This run uses the IHP SG13G2 PDK with a modified .lib file. The gates' delay, capacitance and power values were changed, so the results differ from those of the original IHP SG13G2. The other PDK files (.lef, .gds, wire RC) are unchanged.

[src/rtl/pipe_stage_reg.sv]
// pipe_stage_reg -- valid/ready pipeline register stage with hazard stall,
// flush, and a saturating bubble counter.
//
// Build option:
//   PIPE_STAGE_SKID_EN  defined   : two-entry stage (main + skid register),
//                                   o_ready registered, no combinational path
//                                   from i_ready/i_stall to o_ready.
//                       undefined : single register, o_ready computed
//                                   combinationally from the downstream side.
//
// All state updates on the rising edge of i_clk; i_reset is synchronous and
// active-high and dominates flush and every transfer.

module pipe_stage_reg #(
  parameter int unsigned       DATA_W      = 64,
  parameter logic [DATA_W-1:0] BUBBLE_DATA = '0,
  parameter int unsigned       CNT_W       = 16
) (
  input  logic              i_clk,
  input  logic              i_reset,
  input  logic              i_valid,
  input  logic [DATA_W-1:0] i_data,
  output logic              o_ready,
  output logic              o_valid,
  output logic [DATA_W-1:0] o_data,
  input  logic              i_ready,
  input  logic              i_stall,
  input  logic              i_flush,
  output logic [CNT_W-1:0]  o_bubble_cnt
);

  // FSM encoding kept as plain constants so older tools and waveform
  // scripts that decode the raw value keep working.
  localparam logic [1:0] ST_EMPTY = 2'd0;
  localparam logic [1:0] ST_FULL  = 2'd1;
`ifdef PIPE_STAGE_SKID_EN
  localparam logic [1:0] ST_SKID  = 2'd2;
`endif

  localparam logic [CNT_W-1:0] CNT_ONE = {{(CNT_W-1){1'b0}}, 1'b1};
  localparam logic [CNT_W-1:0] CNT_MAX = {CNT_W{1'b1}};

  logic [1:0]        state_q, state_d;
  logic [DATA_W-1:0] main_q, main_d;
`ifdef PIPE_STAGE_SKID_EN
  logic [DATA_W-1:0] skid_q, skid_d;
  logic              ready_q;
`endif
  logic              up_xfer;
  logic              dn_xfer;
  logic [CNT_W-1:0]  cnt_q;

  // Handshake qualifiers: a stall looks exactly like downstream not ready.
  assign o_valid = (state_q != ST_EMPTY);
  assign dn_xfer = o_valid & i_ready & ~i_stall;
  assign up_xfer = i_valid & o_ready;

`ifdef PIPE_STAGE_SKID_EN
  // Ready is a flop: the skid entry absorbs the one beat that can arrive
  // while downstream backpressure is still propagating upstream.
  assign o_ready = ready_q;
`else
  // Without a skid entry the stage can only take a beat if it is empty or
  // the held beat leaves in the same cycle.
  assign o_ready = ~o_valid | (i_ready & ~i_stall);
`endif

  // The main register is only meaningful while valid; mask it otherwise so
  // the bubble value is guaranteed on the bus.
  assign o_data       = o_valid ? main_q : BUBBLE_DATA;
  assign o_bubble_cnt = cnt_q;

  // Next-state and register-load decode; flush overrides every transfer.
  always_comb begin
    // NOTE: every output of this block gets a default first so no path
    // through the case leaves a signal unassigned (which would infer a latch).
    state_d = state_q;
    main_d  = main_q;
`ifdef PIPE_STAGE_SKID_EN
    skid_d  = skid_q;
`endif
    if (i_flush) begin
      state_d = ST_EMPTY;
      main_d  = BUBBLE_DATA;
`ifdef PIPE_STAGE_SKID_EN
      skid_d  = BUBBLE_DATA;
`endif
    end else begin
      case (state_q)
        ST_EMPTY: begin
          if (up_xfer) begin
            state_d = ST_FULL;
            main_d  = i_data;
          end
        end
        ST_FULL: begin
          if (up_xfer && dn_xfer) begin
            // Full throughput: the new beat replaces the departing one.
            main_d = i_data;
          end else if (dn_xfer) begin
            state_d = ST_EMPTY;
            main_d  = BUBBLE_DATA;
`ifdef PIPE_STAGE_SKID_EN
          end else if (up_xfer) begin
            // Downstream blocked but ready was already high: park the beat.
            state_d = ST_SKID;
            skid_d  = i_data;
`endif
          end
        end
`ifdef PIPE_STAGE_SKID_EN
        ST_SKID: begin
          // o_ready is low here, so only a drain can happen; the older beat
          // leaves and the parked one moves up, keeping order.
          if (dn_xfer) begin
            state_d = ST_FULL;
            main_d  = skid_q;
            skid_d  = BUBBLE_DATA;
          end
        end
`endif
        default: begin
          state_d = ST_EMPTY;
          main_d  = BUBBLE_DATA;
        end
      endcase
    end
  end

  // State and main payload register.
  always_ff @(posedge i_clk) begin
    // NOTE: sequential state uses non-blocking assignments so every flop
    // samples the pre-edge values, independent of block ordering.
    if (i_reset) begin
      state_q <= ST_EMPTY;
      main_q  <= BUBBLE_DATA;
    end else begin
      state_q <= state_d;
      main_q  <= main_d;
    end
  end

`ifdef PIPE_STAGE_SKID_EN
  // Skid payload register and registered ready.
  always_ff @(posedge i_clk) begin
    // NOTE: the payload registers are reset too, so the bubble value is
    // present from the first edge and no X can leak to o_data.
    if (i_reset) begin
      skid_q  <= BUBBLE_DATA;
      ready_q <= 1'b1;
    end else begin
      skid_q  <= skid_d;
      ready_q <= (state_d != ST_SKID);
    end
  end
`endif

  // Saturating count of cycles with no valid output; flush does not touch it.
  always_ff @(posedge i_clk) begin
    if (i_reset) begin
      cnt_q <= '0;
    end else if (!o_valid && (cnt_q != CNT_MAX)) begin
      cnt_q <= cnt_q + CNT_ONE;
    end
  end

endmodule

[config.mk]
export PLATFORM = ihp-sg13g2
export DESIGN_NAME = pipe_stage_reg
export DESIGN_NICKNAME = d
export VERILOG_FILES = /design/src/rtl/pipe_stage_reg.sv
export SDC_FILE = /design/constraint.sdc
export NUM_CORES = 1
export LEC_CHECK = 0
export BUFFER_PORTS_ARGS = -buffer_cell sg13g2_buf_2
export CAP_MARGIN = 20
export CORE_AREA = 17 17 160 163
export CTS_CLUSTER_SIZE = 8
export DETAILED_ROUTE_END_ITERATION = 8
export DIE_AREA = 0 0 177 180
export LIB_FILES = /design/modified/sg13g2_stdcell_typ_1p20V_25C.lib
export PLACE_DENSITY = 0.57
export SETUP_SLACK_MARGIN = 0.15
export SLEW_MARGIN = 20
export SYNTH_ARGS = -nofsm -noshare
export SYNTH_HDL_FRONTEND = slang
export SYNTH_SLANG_ARGS = --single-unit
[constraint.sdc]
create_clock -name i_clk -period 1.5 [get_ports i_clk]
set_input_delay 0.15 -clock i_clk [delete_from_list [all_inputs] [get_ports i_clk]]
set_output_delay 0.15 -clock i_clk [all_outputs]
set_load 0.01 [all_outputs]
[ihp-sg13g2_excerpts/config.mk]
# Excerpt of ihp-sg13g2/config.mk
# The design's config.mk overrides what is set with ?=.
export DONT_USE_CELLS += \
sg13g2_lgcp_1 \
sg13g2_sighold \
sg13g2_slgcp_1 \
sg13g2_dfrbp_2
export MIN_ROUTING_LAYER    ?= Metal2
export MAX_ROUTING_LAYER    ?= Metal5
[ihp-sg13g2_excerpts/tech.lef]
# Excerpt of ihp-sg13g2/lef/sg13g2_tech.lef
LAYER Metal2
  TYPE ROUTING ;
  DIRECTION VERTICAL ;
  PITCH 0.48 ;
  WIDTH 0.20 ;
END Metal2
LAYER Metal3
  TYPE ROUTING ;
  DIRECTION HORIZONTAL ;
  PITCH 0.42 ;
  WIDTH 0.20 ;
END Metal3
LAYER Metal4
  TYPE ROUTING ;
  DIRECTION VERTICAL ;
  PITCH 0.48 ;
  WIDTH 0.20 ;
END Metal4
LAYER Metal5
  TYPE ROUTING ;
  DIRECTION HORIZONTAL ;
  PITCH 0.42 ;
  WIDTH 0.20 ;
END Metal5
# Excerpt of ihp-sg13g2/lef/sg13g2_stdcell.lef
SITE CoreSite
  CLASS CORE ;
  SIZE 0.48 BY 3.78 ;
END CoreSite
[ihp-sg13g2_excerpts/setRC.tcl]
# Excerpt of ihp-sg13g2/setRC.tcl
# Resistance in kohm and capacitance in pF, per um of wire. Final timing uses extracted values instead.
set_layer_rc -layer Metal2 -resistance 2.53519E-03 -capacitance 1.69121E-04
set_layer_rc -layer Metal3 -resistance 1.54329E-03 -capacitance 1.82832E-04
set_layer_rc -layer Metal4 -resistance 6.31424E-04 -capacitance 1.66454E-04
set_layer_rc -layer Metal5 -resistance 6.84051E-04 -capacitance 8.57431E-05
set_wire_rc -signal -resistance 2.07259E-03 -capacitance 1.73072E-04
set_wire_rc -clock -resistance 2.48603E-03 -capacitance 1.44812E-04
[ihp-sg13g2_excerpts/modified/cells.lib]
/* modified .lib: these are not the original PDK's values */
/* An excerpt, not the whole library; the values are the modified ones that the flow read. Cells:
   for some kinds of gate, the type with the most total area after synthesis of the first run. It
   also covers part of the worst setup path after layout of the first run. Some of that path's arcs
   have their delay table, with only the index points near the path's slews and loads. Further
   tables are examples, with their first few index points only. Everything else is left out. */
/* /design/modified/sg13g2_stdcell_typ_1p20V_25C.lib (modified) */
library (sg13g2_stdcell_typ_1p20V_25C) {
  delay_model : table_lookup;
  capacitive_load_unit (1,pf);
  leakage_power_unit : "1pW";
  time_unit : "1ns";
  voltage_unit : "1V";
  nom_voltage : 1.2;
  power_lut_template (POWER_7x7ds1) {
    variable_1 : input_transition_time;
    variable_2 : total_output_net_capacitance;
  }
  lu_table_template (TIMING_DELAY_7x7ds1) {
    variable_1 : input_net_transition;
    variable_2 : total_output_net_capacitance;
  }
  power_lut_template (passive_POWER_7x1ds1) {
    variable_1 : input_transition_time;
  }
  cell (sg13g2_a22oi_1) {
    area : 10.8486;
    cell_leakage_power : 345.774;
    pin (Y) {
      direction : "output";
      function : "!((A1*A2)+(B1*B2))";
      max_capacitance : 0.3;
      timing () {
        related_pin : "A1";
        timing_sense : negative_unate;
        timing_type : combinational;
        cell_rise (TIMING_DELAY_7x7ds1) {
          index_1 ("0.0186, 0.0966, 0.174");
          index_2 ("0.001, 0.0234, 0.039");
          values ( \
            "0.0508308, 0.174417, 0.259197", \
            "0.0771063, 0.205725, 0.290855", \
            "0.0927315, 0.231784, 0.317676" \
          );
        }
      }
      internal_power () {
        related_pin : "B2";
        rise_power (POWER_7x7ds1) {
          index_1 ("0.0186, 0.0966");
          index_2 ("0.001, 0.0234, 0.039");
          values ( \
            "0.00160567, 0.00175729, 0.00174997", \
            "0.00144136, 0.00161699, 0.00165448" \
          );
        }
      }
    }
    pin (A1) {
      direction : "input";
      capacitance : 0.00360019;
    }
    pin (A2) {
      direction : "input";
      capacitance : 0.003591;
    }
    pin (B1) {
      direction : "input";
      capacitance : 0.00352393;
    }
    pin (B2) {
      direction : "input";
      capacitance : 0.00349785;
    }
  }
  cell (sg13g2_and2_1) {
    area : 9.072;
    cell_leakage_power : 337.145;
    pin (X) {
      direction : "output";
      function : "(A*B)";
      max_capacitance : 0.3;
      timing () {
        related_pin : "A";
        timing_sense : positive_unate;
        timing_type : combinational;
        cell_rise (TIMING_DELAY_7x7ds1) {
          index_1 ("0.0186, 0.0966");
          index_2 ("0.001, 0.0234, 0.039");
          values ( \
            "0.0603307, 0.122925, 0.162694", \
            "0.0896234, 0.153103, 0.192804" \
          );
        }
      }
      internal_power () {
        related_pin : "B";
        rise_power (POWER_7x7ds1) {
          index_1 ("0.0186, 0.0966, 0.174");
          index_2 ("0.001, 0.0234");
          values ( \
            "0.00421153, 0.00442844", \
            "0.00407866, 0.00427283", \
            "0.00405445, 0.00421631" \
          );
        }
      }
    }
    pin (A) {
      direction : "input";
      capacitance : 0.00300022;
    }
    pin (B) {
      direction : "input";
      capacitance : 0.00299262;
    }
  }
  cell (sg13g2_buf_1) {
    area : 7.2576;
    cell_leakage_power : 165.475;
    pin (X) {
      direction : "output";
      function : "A";
      max_capacitance : 0.3;
    }
    pin (A) {
      direction : "input";
      capacitance : 0.00233129;
    }
  }
  cell (sg13g2_buf_2) {
    area : 9.072;
    pin (X) {
      direction : "output";
      function : "A";
      max_capacitance : 0.6;
      timing () {
        related_pin : "A";
        timing_sense : positive_unate;
        timing_type : combinational;
        cell_rise (TIMING_DELAY_7x7ds1) {
          index_1 ("0.0186, 0.0966");
          index_2 ("0.001, 0.0468");
          values ( \
            "0.0700854, 0.157753", \
            "0.116886, 0.205904" \
          );
        }
      }
    }
    pin (A) {
      direction : "input";
      capacitance : 0.00269784;
    }
  }
  cell (sg13g2_buf_4) {
    area : 14.5152;
    pin (X) {
      direction : "output";
      function : "A";
      max_capacitance : 1.2;
      timing () {
        related_pin : "A";
        timing_sense : positive_unate;
        timing_type : combinational;
        cell_rise (TIMING_DELAY_7x7ds1) {
          index_1 ("0.0186, 0.0966, 0.174");
          index_2 ("0.001, 0.0936");
          values ( \
            "0.0885784, 0.18309", \
            "0.140703, 0.236693", \
            "0.177586, 0.276668" \
          );
        }
      }
    }
    pin (A) {
      direction : "input";
      capacitance : 0.00381321;
    }
  }
  cell (sg13g2_dfrbpq_1) {
    area : 48.9888;
    cell_leakage_power : 1337.55;
    pin (Q) {
      direction : "output";
      function : "IQ";
      max_capacitance : 0.3;
    }
    pin (CLK) {
      direction : "input";
      capacitance : 0.00213265;
      internal_power () {
        rise_power (passive_POWER_7x1ds1) {
          index_1 ("0.0186, 0.0966, 0.174");
          values ( \
            "0.00784323, 0.00756895, 0.0075877" \
          );
        }
      }
    }
    pin (D) {
      direction : "input";
      capacitance : 0.00109311;
    }
    pin (RESET_B) {
      direction : "input";
      capacitance : 0.00391673;
    }
    ff (IQ,IQN) {
      clear : "RESET_B'";
      clocked_on : "CLK";
      next_state : "D";
    }
  }
  cell (sg13g2_dfrbpq_2) {
    area : 50.8032;
    pin (Q) {
      direction : "output";
      function : "IQ";
      max_capacitance : 0.6;
      timing () {
        related_pin : "CLK";
        timing_sense : non_unate;
        timing_type : rising_edge;
        cell_rise (TIMING_DELAY_7x7ds1) {
          index_1 ("0.0186, 0.0966, 0.174");
          index_2 ("0.001, 0.0468");
          values ( \
            "0.167479, 0.239245", \
            "0.205028, 0.276785", \
            "0.230715, 0.302456" \
          );
        }
      }
    }
    pin (CLK) {
      direction : "input";
      capacitance : 0.00213988;
    }
    pin (D) {
      direction : "input";
      capacitance : 0.00109593;
    }
    pin (RESET_B) {
      direction : "input";
      capacitance : 0.00395065;
    }
    ff (IQ,IQN) {
      clear : "RESET_B'";
      clocked_on : "CLK";
      next_state : "D";
    }
  }
  cell (sg13g2_inv_1) {
    area : 5.4432;
    cell_leakage_power : 113.406;
    pin (Y) {
      direction : "output";
      function : "!(A)";
      max_capacitance : 0.3;
      timing () {
        related_pin : "A";
        timing_sense : negative_unate;
        timing_type : combinational;
        cell_rise (TIMING_DELAY_7x7ds1) {
          index_1 ("0.0186, 0.0966, 0.174");
          index_2 ("0.001, 0.0234");
          values ( \
            "0.024472, 0.101027", \
            "0.0474017, 0.151581", \
            "0.0588566, 0.191626" \
          );
        }
      }
    }
    pin (A) {
      direction : "input";
      capacitance : 0.00324022;
    }
  }
  cell (sg13g2_mux2_1) {
    area : 18.144;
    cell_leakage_power : 396.606;
    pin (X) {
      direction : "output";
      function : "(!S*A0)+(S*A1)";
      max_capacitance : 0.3;
      timing () {
        related_pin : "A0";
        timing_sense : positive_unate;
        timing_type : combinational;
        cell_rise (TIMING_DELAY_7x7ds1) {
          index_1 ("0.0186, 0.0966, 0.174");
          index_2 ("0.001, 0.0234, 0.039");
          values ( \
            "0.06221, 0.117818, 0.152772", \
            "0.0901744, 0.146045, 0.181074", \
            "0.109204, 0.165778, 0.20092" \
          );
        }
      }
    }
    pin (A0) {
      direction : "input";
      capacitance : 0.00311422;
    }
    pin (A1) {
      direction : "input";
      capacitance : 0.00323076;
    }
    pin (S) {
      direction : "input";
      capacitance : 0.00565635;
    }
  }
  cell (sg13g2_nand4_1) {
    area : 10.8864;
    cell_leakage_power : 124.538;
    pin (Y) {
      direction : "output";
      function : "!(A*B*C*D)";
      max_capacitance : 0.3;
      timing () {
        related_pin : "A";
        timing_sense : negative_unate;
        timing_type : combinational;
        cell_rise (TIMING_DELAY_7x7ds1) {
          index_1 ("0.0186, 0.0966");
          index_2 ("0.001, 0.0234");
          values ( \
            "0.0277995, 0.0925674", \
            "0.0535758, 0.136678" \
          );
        }
      }
    }
    pin (A) {
      direction : "input";
      capacitance : 0.00269877;
    }
    pin (B) {
      direction : "input";
      capacitance : 0.00282972;
    }
    pin (C) {
      direction : "input";
      capacitance : 0.00284733;
    }
    pin (D) {
      direction : "input";
      capacitance : 0.00281938;
    }
  }
  cell (sg13g2_nor2_1) {
    area : 7.2576;
    cell_leakage_power : 146.775;
    pin (Y) {
      direction : "output";
      function : "!(A+B)";
      max_capacitance : 0.3;
      timing () {
        related_pin : "A";
        timing_sense : negative_unate;
        timing_type : combinational;
        cell_rise (TIMING_DELAY_7x7ds1) {
          index_1 ("0.0186, 0.0966, 0.174");
          index_2 ("0.001, 0.0234, 0.039");
          values ( \
            "0.0524349, 0.216146, 0.32837", \
            "0.0820133, 0.25505, 0.367651", \
            "0.098085, 0.288995, 0.403033" \
          );
        }
      }
    }
    pin (A) {
      direction : "input";
      capacitance : 0.00301027;
    }
    pin (B) {
      direction : "input";
      capacitance : 0.00288987;
    }
  }
  cell (sg13g2_or2_1) {
    area : 9.072;
    cell_leakage_power : 295.28;
    pin (X) {
      direction : "output";
      function : "(A+B)";
      max_capacitance : 0.3;
      timing () {
        related_pin : "A";
        timing_sense : positive_unate;
        timing_type : combinational;
        cell_rise (TIMING_DELAY_7x7ds1) {
          index_1 ("0.0186, 0.0966");
          index_2 ("0.001, 0.0234");
          values ( \
            "0.0479117, 0.10399", \
            "0.0795008, 0.136024" \
          );
        }
      }
    }
    pin (A) {
      direction : "input";
      capacitance : 0.00259219;
    }
    pin (B) {
      direction : "input";
      capacitance : 0.00241198;
    }
  }
  cell (sg13g2_tiehi) {
    area : 7.2576;
    cell_leakage_power : 92.3251;
    pin (L_HI) {
      direction : "output";
      function : "1";
    }
  }
}
Results with the modified .lib:
=== Cells and area after synthesis of the first run, for the excerpt's cell types ===
{| class="wikitable"
|+ Instances and area
! cell type !! number !! total area (sq um)
|-
| dfrbpq_1 || 81 || 3968.1
|-
| a22oi_1 || 64 || 694.3
|-
| and2_1 || 65 || 589.7
|-
| nor2_1 || 75 || 544.3
|-
| buf_1 || 30 || 217.7
|-
| inv_1 || 10 || 54.4
|-
| mux2_1 || 3 || 54.4
|-
| nand4_1 || 4 || 43.5
|-
| or2_1 || 4 || 36.3
|-
| tiehi || 1 || 7.3
|-
| other types (15) || 53 || 580.6
|-
| total || 390 || 6790.7
|}

=== Worst setup path after layout of the first run, arc by arc ===
Loads are pin plus wire capacitance. Wire resistance can move a delay away from a plain table lookup.

* Kind: register to output
* Clock arrival at the launching flip-flop: 0.3780 ns

{| class="wikitable"
|+ Arcs
! cell type !! pins !! edge in and out !! input wire delay (ns) !! input slew (ns) !! load (pF) !! arc delay (ns)
|-
| dfrbpq_2 || CLK->Q || rise->rise || 0.0000 || 0.0369 || 0.0274 || 0.2176
|-
| buf_8 || A->X || rise->rise || 0.0002 || 0.0668 || 0.0315 || 0.1139
|-
| buf_4 || A->X || rise->rise || 0.0005 || 0.0379 || 0.0440 || 0.1449
|-
| buf_8 || A->X || rise->rise || 0.0011 || 0.0735 || 0.0335 || 0.1190
|-
| and2_1 || A->X || rise->rise || 0.0004 || 0.0393 || 0.0052 || 0.0800
|-
| buf_2 || A->X || rise->rise || 0.0000 || 0.0317 || 0.0169 || 0.1084
|}

* Data arrival time: 1.1644 ns
* Required time: 1.3500 ns
* Setup slack: 0.1856 ns

Results with the modified .lib:
==> impl_metrics.yaml, run 1 <==
clocking:
  numCtsBuffers: 17
  cts_max_level: 4
  cts_root_buf: "buf_8"
  clkTransAtPathRegs_ns: 0.04
  clock_path_buffers: 2
  cts_tree: "built"
  clk_latency_ns: 0.38
  cts_sinks: 81
global_routing:
  grt_use_total_pct: 7.17
  grt_overflow: 0
  grt_pass1_wl_mm: 26.5
  antenna_found_initial: 0
  grt_pass1_vias: 4015
  grt_start_max_net_pins: 17
place:
  dpl_cell_area_mm2: 0.00892
  io_buffers: 151
  dp_hpwl_mm: 13.0
  gp_congestion: 0.537
logic_synthesis:
  yosysWarnings: 1
  syn_area_mm2: 0.00679
  ys_ff_latch: 81
  synth_ff_type: "dfrbpq_1"
  synthTopCellsByArea: "dfrbpq_1, a22oi_1, and2_1, nor2_1, buf_1"
  yosysMostFrequentCell: "dfrbpq_1"
  seq_area_frac_synth_pct: 58.4
  synth_cell_type_count: 25
  synth_cells: 390
  synth_top_area_share_pct: 58.4
  yosys.area.top_type: "dfrbpq_1"
  syn_avg_cell_area_um2: 17.4
  synth_commonest_cells: "dfrbpq_1, nor2_1, and2_1"
route:
  num_vias: 3695
  drt_wl_total_mm: 17.0
  ant_nets: 0
  drc_errors: 0
  wire_per_inst_um: 22.9
  firstDrtPassIters: 4
  dr.first_iter.drc_count: 119
  vias_per_cell: 4.99
outcome:
  status: "complete, but fails checks"
  violations: "fanout limit"
pwr:
  p_per_area_mw_per_mm2: 435
  cellLeakagePower_nw: 1120
  ir_drop_mv: 13.5
  finalPower_w: 0.00478
timing:
  period_share_pct: 87.6
  fin_tns_setup_ns: 0
  drv_fanout: 1
  setup-violations-final: 0
  worst_slew_pin_slew_ns: 0.263
  rsz0062_at_grt: "yes"
  post-route-min-period_ns: 1.31
  slew_viol_final: 0
  fmax_mhz: 761
  finalClockSkew_ns: 0.00317
  hold_violations: 0
  maxSlewHeadroom_pct: 89.5
floorplanning:
  initial_utilization_pct: 33.2
  die_y_um: 180
  nWellTaps: 0
  fp-row-count: 38
  die_area_mm2: 0.0319
  coreArea_mm2: 0.0205
  ios: 152
  die_w_um: 177
worst_setup_path:
  cp-start-kind: "register"
  reg2reg_slack_ns: 0.26
  worstPathRequired_ns: 1.35
  crit_type: "register to primary output"
  cp_max_fo: 8
  cp.arrival_ns: 1.16
  end_kind: "primary output"
finish:
  n_antenna_cell: 0
  final_area_mm2: 0.0110
  drive_gt1_share_pct: 27.4
  fillerInstances: 1152
  nNetsFinal: 797
  syn_to_final_growth_pct: 61.9
job:
  max-cap-violations: 0
min_path:
  min_path_type: "primary input to register"
[layout make-up]
cell class                 count  area (um^2)  share of cell area [%]
tie                           81          588                    5.35
timing repair buffer         270         3020                    27.4
clock buffer                  32          858                    7.81
sequential                    81         3970                    36.1
multi-input combinational    266         2510                    22.8
inverter                      10         54.4                   0.495
[worst max-delay path, cell delays in order (launching register included)]
cell and delay, ns:
dfrbpq_2 0.22, buf_8 0.11, buf_4 0.14, buf_8 0.12, and2_1 0.08, buf_2 0.11
[cell families after synthesis]
group | after synthesis | share of synthesized area, %
and+or+nand+nor | 187 | 24.0
DFF | 81 | 58.4
other | 1 | 0.107
muxes | 3 | 0.802
buffers and inverters | 42 | 4.70
AOI/OAI and AO/OA | 76 | 12.0
[repair_timing]
item | in CTS | in global routing
setup buffers | 3 | 1
hold endpoints to repair | 64 | 0
setup endpoints to repair | 63 | 55
pin swaps | 1 | 1
hold buffers | 64 | 0
gates resized for setup | 22 | 9
[cells in the final DEF, fill, tap and decap left out, types with 3 or more instances in the layout]
master and n:
and2_1 65, nor3_1 12, nand2_1 3, buf_16 16, dlygate4sd3_1 64, nor2b_1 7
nand4_1 4, tiehi 81, nand3_1 3, buf_1 40, buf_2 167, dfrbpq_1 80
a21oi_1 10, inv_1 10, a22oi_1 64, and4_1 5, buf_4 6, buf_8 9
or2_1 4, nor2_1 75
[registers in the layout, summed over array words and instances (netlist names)]
register      cells
main_q           64
o_bubble_cnt     16
state_q           1
[per-layer routing]
| metal | routed length [um] | vias to the layer above | global-route usage (%) |
|---|---|---|---|
| Metal5 | 0 | - | 0 |
| Metal4 | 82 | 0 | 0 |
| Metal3 | 7700 | 22 | 11.6 |
| Metal2 | 9190 | 1658 | 17.7 |
| Metal1 | - | 2015 | - |
[metrics by stage]
step | hold WS (ns) | setup WS [ns] | std cells | util [%]
floorplan | 0.268 | 0.268 | 470 | -
global placement | 0.304 | 0.173 | 640 | 43.5
detailed placement | 0.310 | 0.148 | 640 | 43.5
CTS | 0.00629 | 0.167 | 739 | 53.5
global route | 0.0174 | 0.102 | 740 | 53.7
finish | 0.0177 | 0.186 | 740 | 53.7
[worst paths after layout]
kind,start,end,depth (start not counted)
max,state_q[0],o_data[9],5
min,i_reset,o_bubble_cnt[0],2
max reg2reg,state_q[0],o_bubble_cnt[5],6
min reg2reg,o_bubble_cnt[6],o_bubble_cnt[6],2
[where the power goes]
part | switching [W] | internal [W]
sequential | 0.0000232 | 0.00212
combinational | 0.000188 | 0.000202
clock | 0.000680 | 0.00157
total | 0.000891 | 0.00389
(Power assumes the default switching activity.)
==> run 2: changes to the inputs <==
Settings changed: BUFFER_PORTS_ARGS -buffer_cell sg13g2_buf_2 to default, CORE_AREA 17 17 160 163 to 18 18 161 164, DIE_AREA 0 0 177 180 to 0 0 179 182, DONT_BUFFER_PORTS from default to 1, PLACE_DENSITY 0.57 to 0.48.
Results with the modified .lib:
==> run 2 against run 1 <==
Compared with the run above:
- the run still ends with fanout limit unresolved
- critical endpoint is now o_data[53]
- clock power barely moved
- routed wire length fell by 5.0%
- largest power group unchanged
- first-iteration DRC count shrank 10%
==> impl_metrics.yaml, run 2 (same netlist as run 1, synthesis figures left out) <==
worst_setup_path:
  rr_startpoint: "o_bubble_cnt[5]"
  critical-path-top-delay-family: "buffers and inverters"
  r2r_cells: 6
  end_kind: "primary output"
  reg2reg_slack_ns: 0.27
  cp.arrival_ns: 1.11
  timing.rr.end: "o_bubble_cnt[5]"
  cp_max_fo: 8
  cp-start-kind: "register"
  worstPathRequired_ns: 1.35
  crit_path_top_delay_cell: "dfrbpq_2"
  cpMostUsedCell: "buf_8"
  crit_type: "register to primary output"
  critPathMaxStageDelay_ns: 0.23
  cp_num_buf_inv: 3
  crit_chain: "buf_8 > buf_8 > buf_4 > and2_1"
outcome:
  violations: "fanout limit"
  status: "complete, but fails checks"
finish:
  fin_util_pct: 47.0
  largest_reg_flops: 64
  syn_to_final_growth_pct: 41.5
  regArea_mm2: 0.00397
  layout_common_cells: "tiehi, dfrbpq_1, nor2_1"
  final_common_cell: "tiehi"
  largest-register: "main_q"
  multi_input_comb_area_mm2: 0.00252
  n_antenna_cell: 0
  nNetsFinal: 652
  fillerInstances: 1219
  drive_gt1_share_pct: 7.90
floorplanning:
  fp-row-count: 38
  die_y_um: 182
  die_w_um: 179
  initial_utilization_pct: 33.2
  nWellTaps: 0
  die_area_mm2: 0.0326
  coreArea_mm2: 0.0205
  ios: 152
clocking:
  clock_path_buffers: 2
  clk_latency_ns: 0.39
  clkTransAtPathRegs_ns: 0.04
  cts_tree: "built"
  numCtsBuffers: 17
  cts_root_buf: "buf_8"
  cts_sinks: 81
  cts_max_level: 4
route:
  metal4WireLength_um: 129
  top_layer: "Metal5"
  routedLengthmetal2_mm: 8.48
  num_vias: 3186
  ant_nets: 0
  route.metal3.wl_mm: 7.48
  dr.first_iter.drc_count: 107
  vias_per_cell: 5.35
  wire_per_inst_um: 27.1
  drc_errors: 0
  firstDrtPassIters: 4
  drt_wl_total_mm: 16.1
global_routing:
  grt_use_total_pct: 6.62
  grt_pass1_wl_mm: 24.0
  grt_pass1_vias: 3399
  grt_overflow: 0
  grt_start_max_net_pins: 19
  antenna_found_initial: 0
timing:
  maxSlewHeadroom_pct: 89.7
  worst_slew_pin_slew_ns: 0.258
  drv_fanout: 1
  hold_violations: 0
  fmax_mhz: 791
  setup-violations-final: 0
  rsz0062_at_grt: "no"
  slew_viol_final: 0
  period_share_pct: 84.3
  fin_tns_setup_ns: 0
  post-route-min-period_ns: 1.26
  finalClockSkew_ns: 0.0155
place:
  io_buffers: 0
  dp_hpwl_mm: 12.2
  gp_congestion: 0.524
job:
  max-cap-violations: 0
pwr:
  ir_drop_mv: 3.43
  cellLeakagePower_nw: 1230
  p_per_area_mw_per_mm2: 490
min_path:
  worstHoldStart: "i_flush"
  min_path_type: "primary input to register"
  hold_depth: 2
  holdPathEnd: "main_q[9]"
run 2: cell count changes in the layout (fill, tap and decap cells not counted):
cell           delta
buf_8             -5
nor4_1            -1
dlygate4sd3_1     +2
mux2_1            +1
nor4_2            +1
buf_2           -151
mux2_2            -1
buf_1             +9
run 2: layout make-up:
class	instances	area share (%)
inverter	10	0.566
clock buffer	32	8.93
tie	81	6.11
multi-input combinational	266	26.2
sequential	81	41.3
timing repair buffer	125	16.9
run 2: worst reg2reg max path, delay by kind of cell, from the launching register on:
kind,cells,stage delay [ns]
AND/OR/NAND/NOR,4,0.52
buffers and inverters,2,0.33
flip-flops,1,0.25
run 2: routing by layer:
layer	vias up	GRT usage (%)
Metal1	1722	-
Metal2	1441	15.9
Metal3	21	11.0
Metal4	2	0
Metal5	-	0
run 2: worst max-delay path by stage:
stage	from	endpoint	slack (ns)	cells after the start
6_report	state_q[0]	o_data[53]	0.24	4
5_1_grt	state_q[0]	o_data[56]	0.16	3
4_1_cts	state_q[0]	o_data[54]	0.15	4
3_5_place_dp	o_bubble_cnt[15]	o_bubble_cnt[5]	0.10	4
3_3_place_gp	o_bubble_cnt[15]	o_bubble_cnt[5]	0.16	4
2_1_floorplan	state_q[0]	o_bubble_cnt[10]	0.27	6
run 2: what timing repair did:
action,CTS,global route
hold buffers,66,0
endpoints found under the hold margin,81,0
pin swaps,2,3
gates resized for setup,8,10
setup buffers,4,2
setup endpoints to repair,59,47
run 2: report_power, final:
part / internal [W] / total [W] / switching [W]
Sequential: 0.00212 / 0.00215 / 0.0000275
Combinational: 0.000144 / 0.000310 / 0.000166
Clock: 0.00157 / 0.00225 / 0.000687
run 2: per-stage QoR:
step                      std cells  setup slack, ns  total power, W  cell area [um^2]  hold slack, ns
after floorplan                 470            0.268         0.00230              7370           0.268
final                           595            0.236         0.00471              9610          0.0241
after global placement          489            0.159         0.00236              7530           0.217
after detailed placement        489            0.104         0.00237              7530           0.217
after CTS                       591            0.152         0.00476              9530         0.00372
after global routing            595            0.155         0.00490              9610          0.0235
==> run 3: changes to the inputs <==
Clock period 1.5 ns to 1.2 ns, I/O delays scaled along.
Results with the modified .lib:
==> run 3 against run 2 <==
Compared with the run above:
- the flow finishes with violations (hold timing, fanout limit)
- power rose by 27%
- clock-buffer cell count did not move
- setup slack got worse by 0.20 ns
- critical path type is now register to register
- highest routed layer is now Metal4
==> impl_metrics.yaml, run 3 (same netlist as run 1, synthesis figures left out) <==
worst_setup_path:
  cp_max_fo: 8
  rr_startpoint: "state_q[0]"
  cp-start-kind: "register"
  worstPathRequired_ns: 1.45
  cp.arrival_ns: 1.41
  end_kind: "register"
  startpoint: "state_q[0]"
  cpMostUsedCell: "buf_8"
  cp_num_buf_inv: 4
  critical-path-top-delay-family: "buffers and inverters"
  crit_chain: "buf_8 > buf_8 > a21oi_2 > buf_8 > buf_16 > a22oi_1 > nor2_2"
  timing.rr.end: "main_q[40]"
  reg2reg_slack_ns: 0.04
  r2r_cells: 7
  crit_path_top_delay_cell: "dfrbpq_2"
  critPathMaxStageDelay_ns: 0.21
  crit_type: "register to register"
finish:
  layout_common_cells: "tiehi, dfrbpq_1, nor2_1, dlygate4sd3_1"
  n_antenna_cell: 0
  fin_util_pct: 53.1
  largest-register: "main_q"
  stdcell_count: 626
  final_common_cell: "tiehi"
  nNetsFinal: 683
  fillerInstances: 1139
  drive_gt1_share_pct: 26.5
  largest_reg_flops: 64
  syn_to_final_growth_pct: 60.1
global_routing:
  grt_use_total_pct: 6.87
  grt_start_max_net_pins: 20
  grt_overflow: 0
  antenna_found_initial: 0
  grt_pass1_wl_mm: 25.1
  grt_pass1_vias: 3556
timing:
  worst_slew_pin_slew_ns: 0.235
  holdWs_ns: -0.201
  rsz0062_at_grt: "yes"
  finalClockSkew_ns: 0.00264
  slew_viol_final: 0
  maxSlewHeadroom_pct: 90.6
  setup-violations-final: 0
  post-route-min-period_ns: 1.16
  hold_violations: 17
  period_share_pct: 97.1
  fmax_mhz: 859
  drv_fanout: 1
  fin_ws_ns: 0.0354
route:
  drc_errors: 0
  route.metal3.wl_mm: 7.44
  firstDrtPassIters: 4
  ant_nets: 0
  metal4WireLength_um: 194
  dr.first_iter.drc_count: 174
  routedLengthmetal2_mm: 9.27
  num_vias: 3278
  vias_per_cell: 5.24
  drt_wl_total_mm: 16.9
  wire_per_inst_um: 27.0
clocking:
  clock_path_buffers: 2
  cts_sinks: 81
  cts_hold_buf: 65
  numCtsBuffers: 17
  clkTransAtPathRegs_ns: 0.04
  cts_root_buf: "buf_8"
  clk_latency_ns: 0.38
  cts_max_level: 4
  cts_tree: "built"
pwr:
  ir_drop_mv: 3.88
  cellLeakagePower_nw: 1160
  p_per_area_mw_per_mm2: 553
floorplanning:
  fp-row-count: 38
  coreArea_mm2: 0.0205
  initial_utilization_pct: 33.2
  nWellTaps: 0
  die_y_um: 182
  die_area_mm2: 0.0326
  die_w_um: 179
  ios: 152
outcome:
  violations: "hold timing, fanout limit"
  status: "complete, but fails checks"
place:
  place_ws_ns: -0.0445
  gp_congestion: 0.530
  dp.cells: 507
  io_buffers: 0
  dp_hpwl_mm: 12.2
min_path:
  worstHoldStart: "i_reset"
  hold_depth: 1
  min_path_type: "primary input to register"
  holdPathEnd: "o_bubble_cnt[10]"
job:
  max-cap-violations: 0
==> run 3: cell count changes in the layout (fill, tap and decap cells not counted), moves of 9 or more <==
| cell | delta |
|---|---|
| and2_1 | -64 |
| and2_2 | +64 |
| buf_16 | +16 |
| buf_8 | +11 |
| buf_1 | +10 |
| nor2_1 | -10 |
| nor2_2 | +10 |
| nor3_1 | -9 |
| nor3_2 | +9 |
==> run 3: worst reg2reg max path, delay by kind of cell, from the launching register on <==
kind / cells / stage delay, ns
AO/OA/AOI/OAI: 2 / 0.25
buffers and inverters: 4 / 0.50
flip-flops: 1 / 0.21
AND/OR/NAND/NOR: 1 / 0.08
==> run 3: worst max path at each step <==
| stage | endpoint | depth (start not counted) | slack [ns] |
|---|---|---|---|
| 6_report | main_q[40] | 7 | 0.04 |
| 5_1_grt | o_bubble_cnt[10] | 5 | -0.03 |
| 4_1_cts | o_data[5] | 4 | 0.03 |
| 3_5_place_dp | main_q[35] | 6 | -0.04 |
| 3_3_place_gp | main_q[35] | 6 | -0.02 |
| 2_1_floorplan | o_bubble_cnt[10] | 6 | 0.01 |
==> run 3: metal layers <==
layer	vias to the layer above	global-route usage (%)	part of all wire (%)
Metal5	-	0	0
Metal4	0	0.0948	1.1
Metal3	30	11.0	44
Metal2	1456	16.9	55
Metal1	1792	-	-
==> run 3: cell type report <==
type	count	area [um^2]	share of cell area [%]
sequential	81	3980	36.6
clock buffer	32	858	7.89
inverter	10	54.4	0.500
multi-input combinational	266	2770	25.4
tie	81	588	5.40
timing repair buffer	156	2630	24.2
==> run 3: repair_timing <==
item | in CTS | in global routing
endpoints found under the setup margin | 138 | 146
setup buffers | 15 | 7
hold endpoints to repair | 81 | 16
resized for setup | 131 | 38
pin swaps | 50 | 17
==> run 3: report_power, final <==
group / internal [W] / switching, W
combinational: 0.000299 / 0.000237
sequential: 0.00265 / 0.0000297
clock: 0.00196 / 0.000833
==> run 3: metrics by stage <==
step                      total power, W  TNS (ns)  instance area, um^2
after floorplan                  0.00288         0                 7400
after global placement           0.00297    -0.119                 7770
after detailed placement         0.00298    -0.349                 7770
after CTS                        0.00606         0                10500
after global routing             0.00627    -0.921                10900
final                            0.00601         0                10900
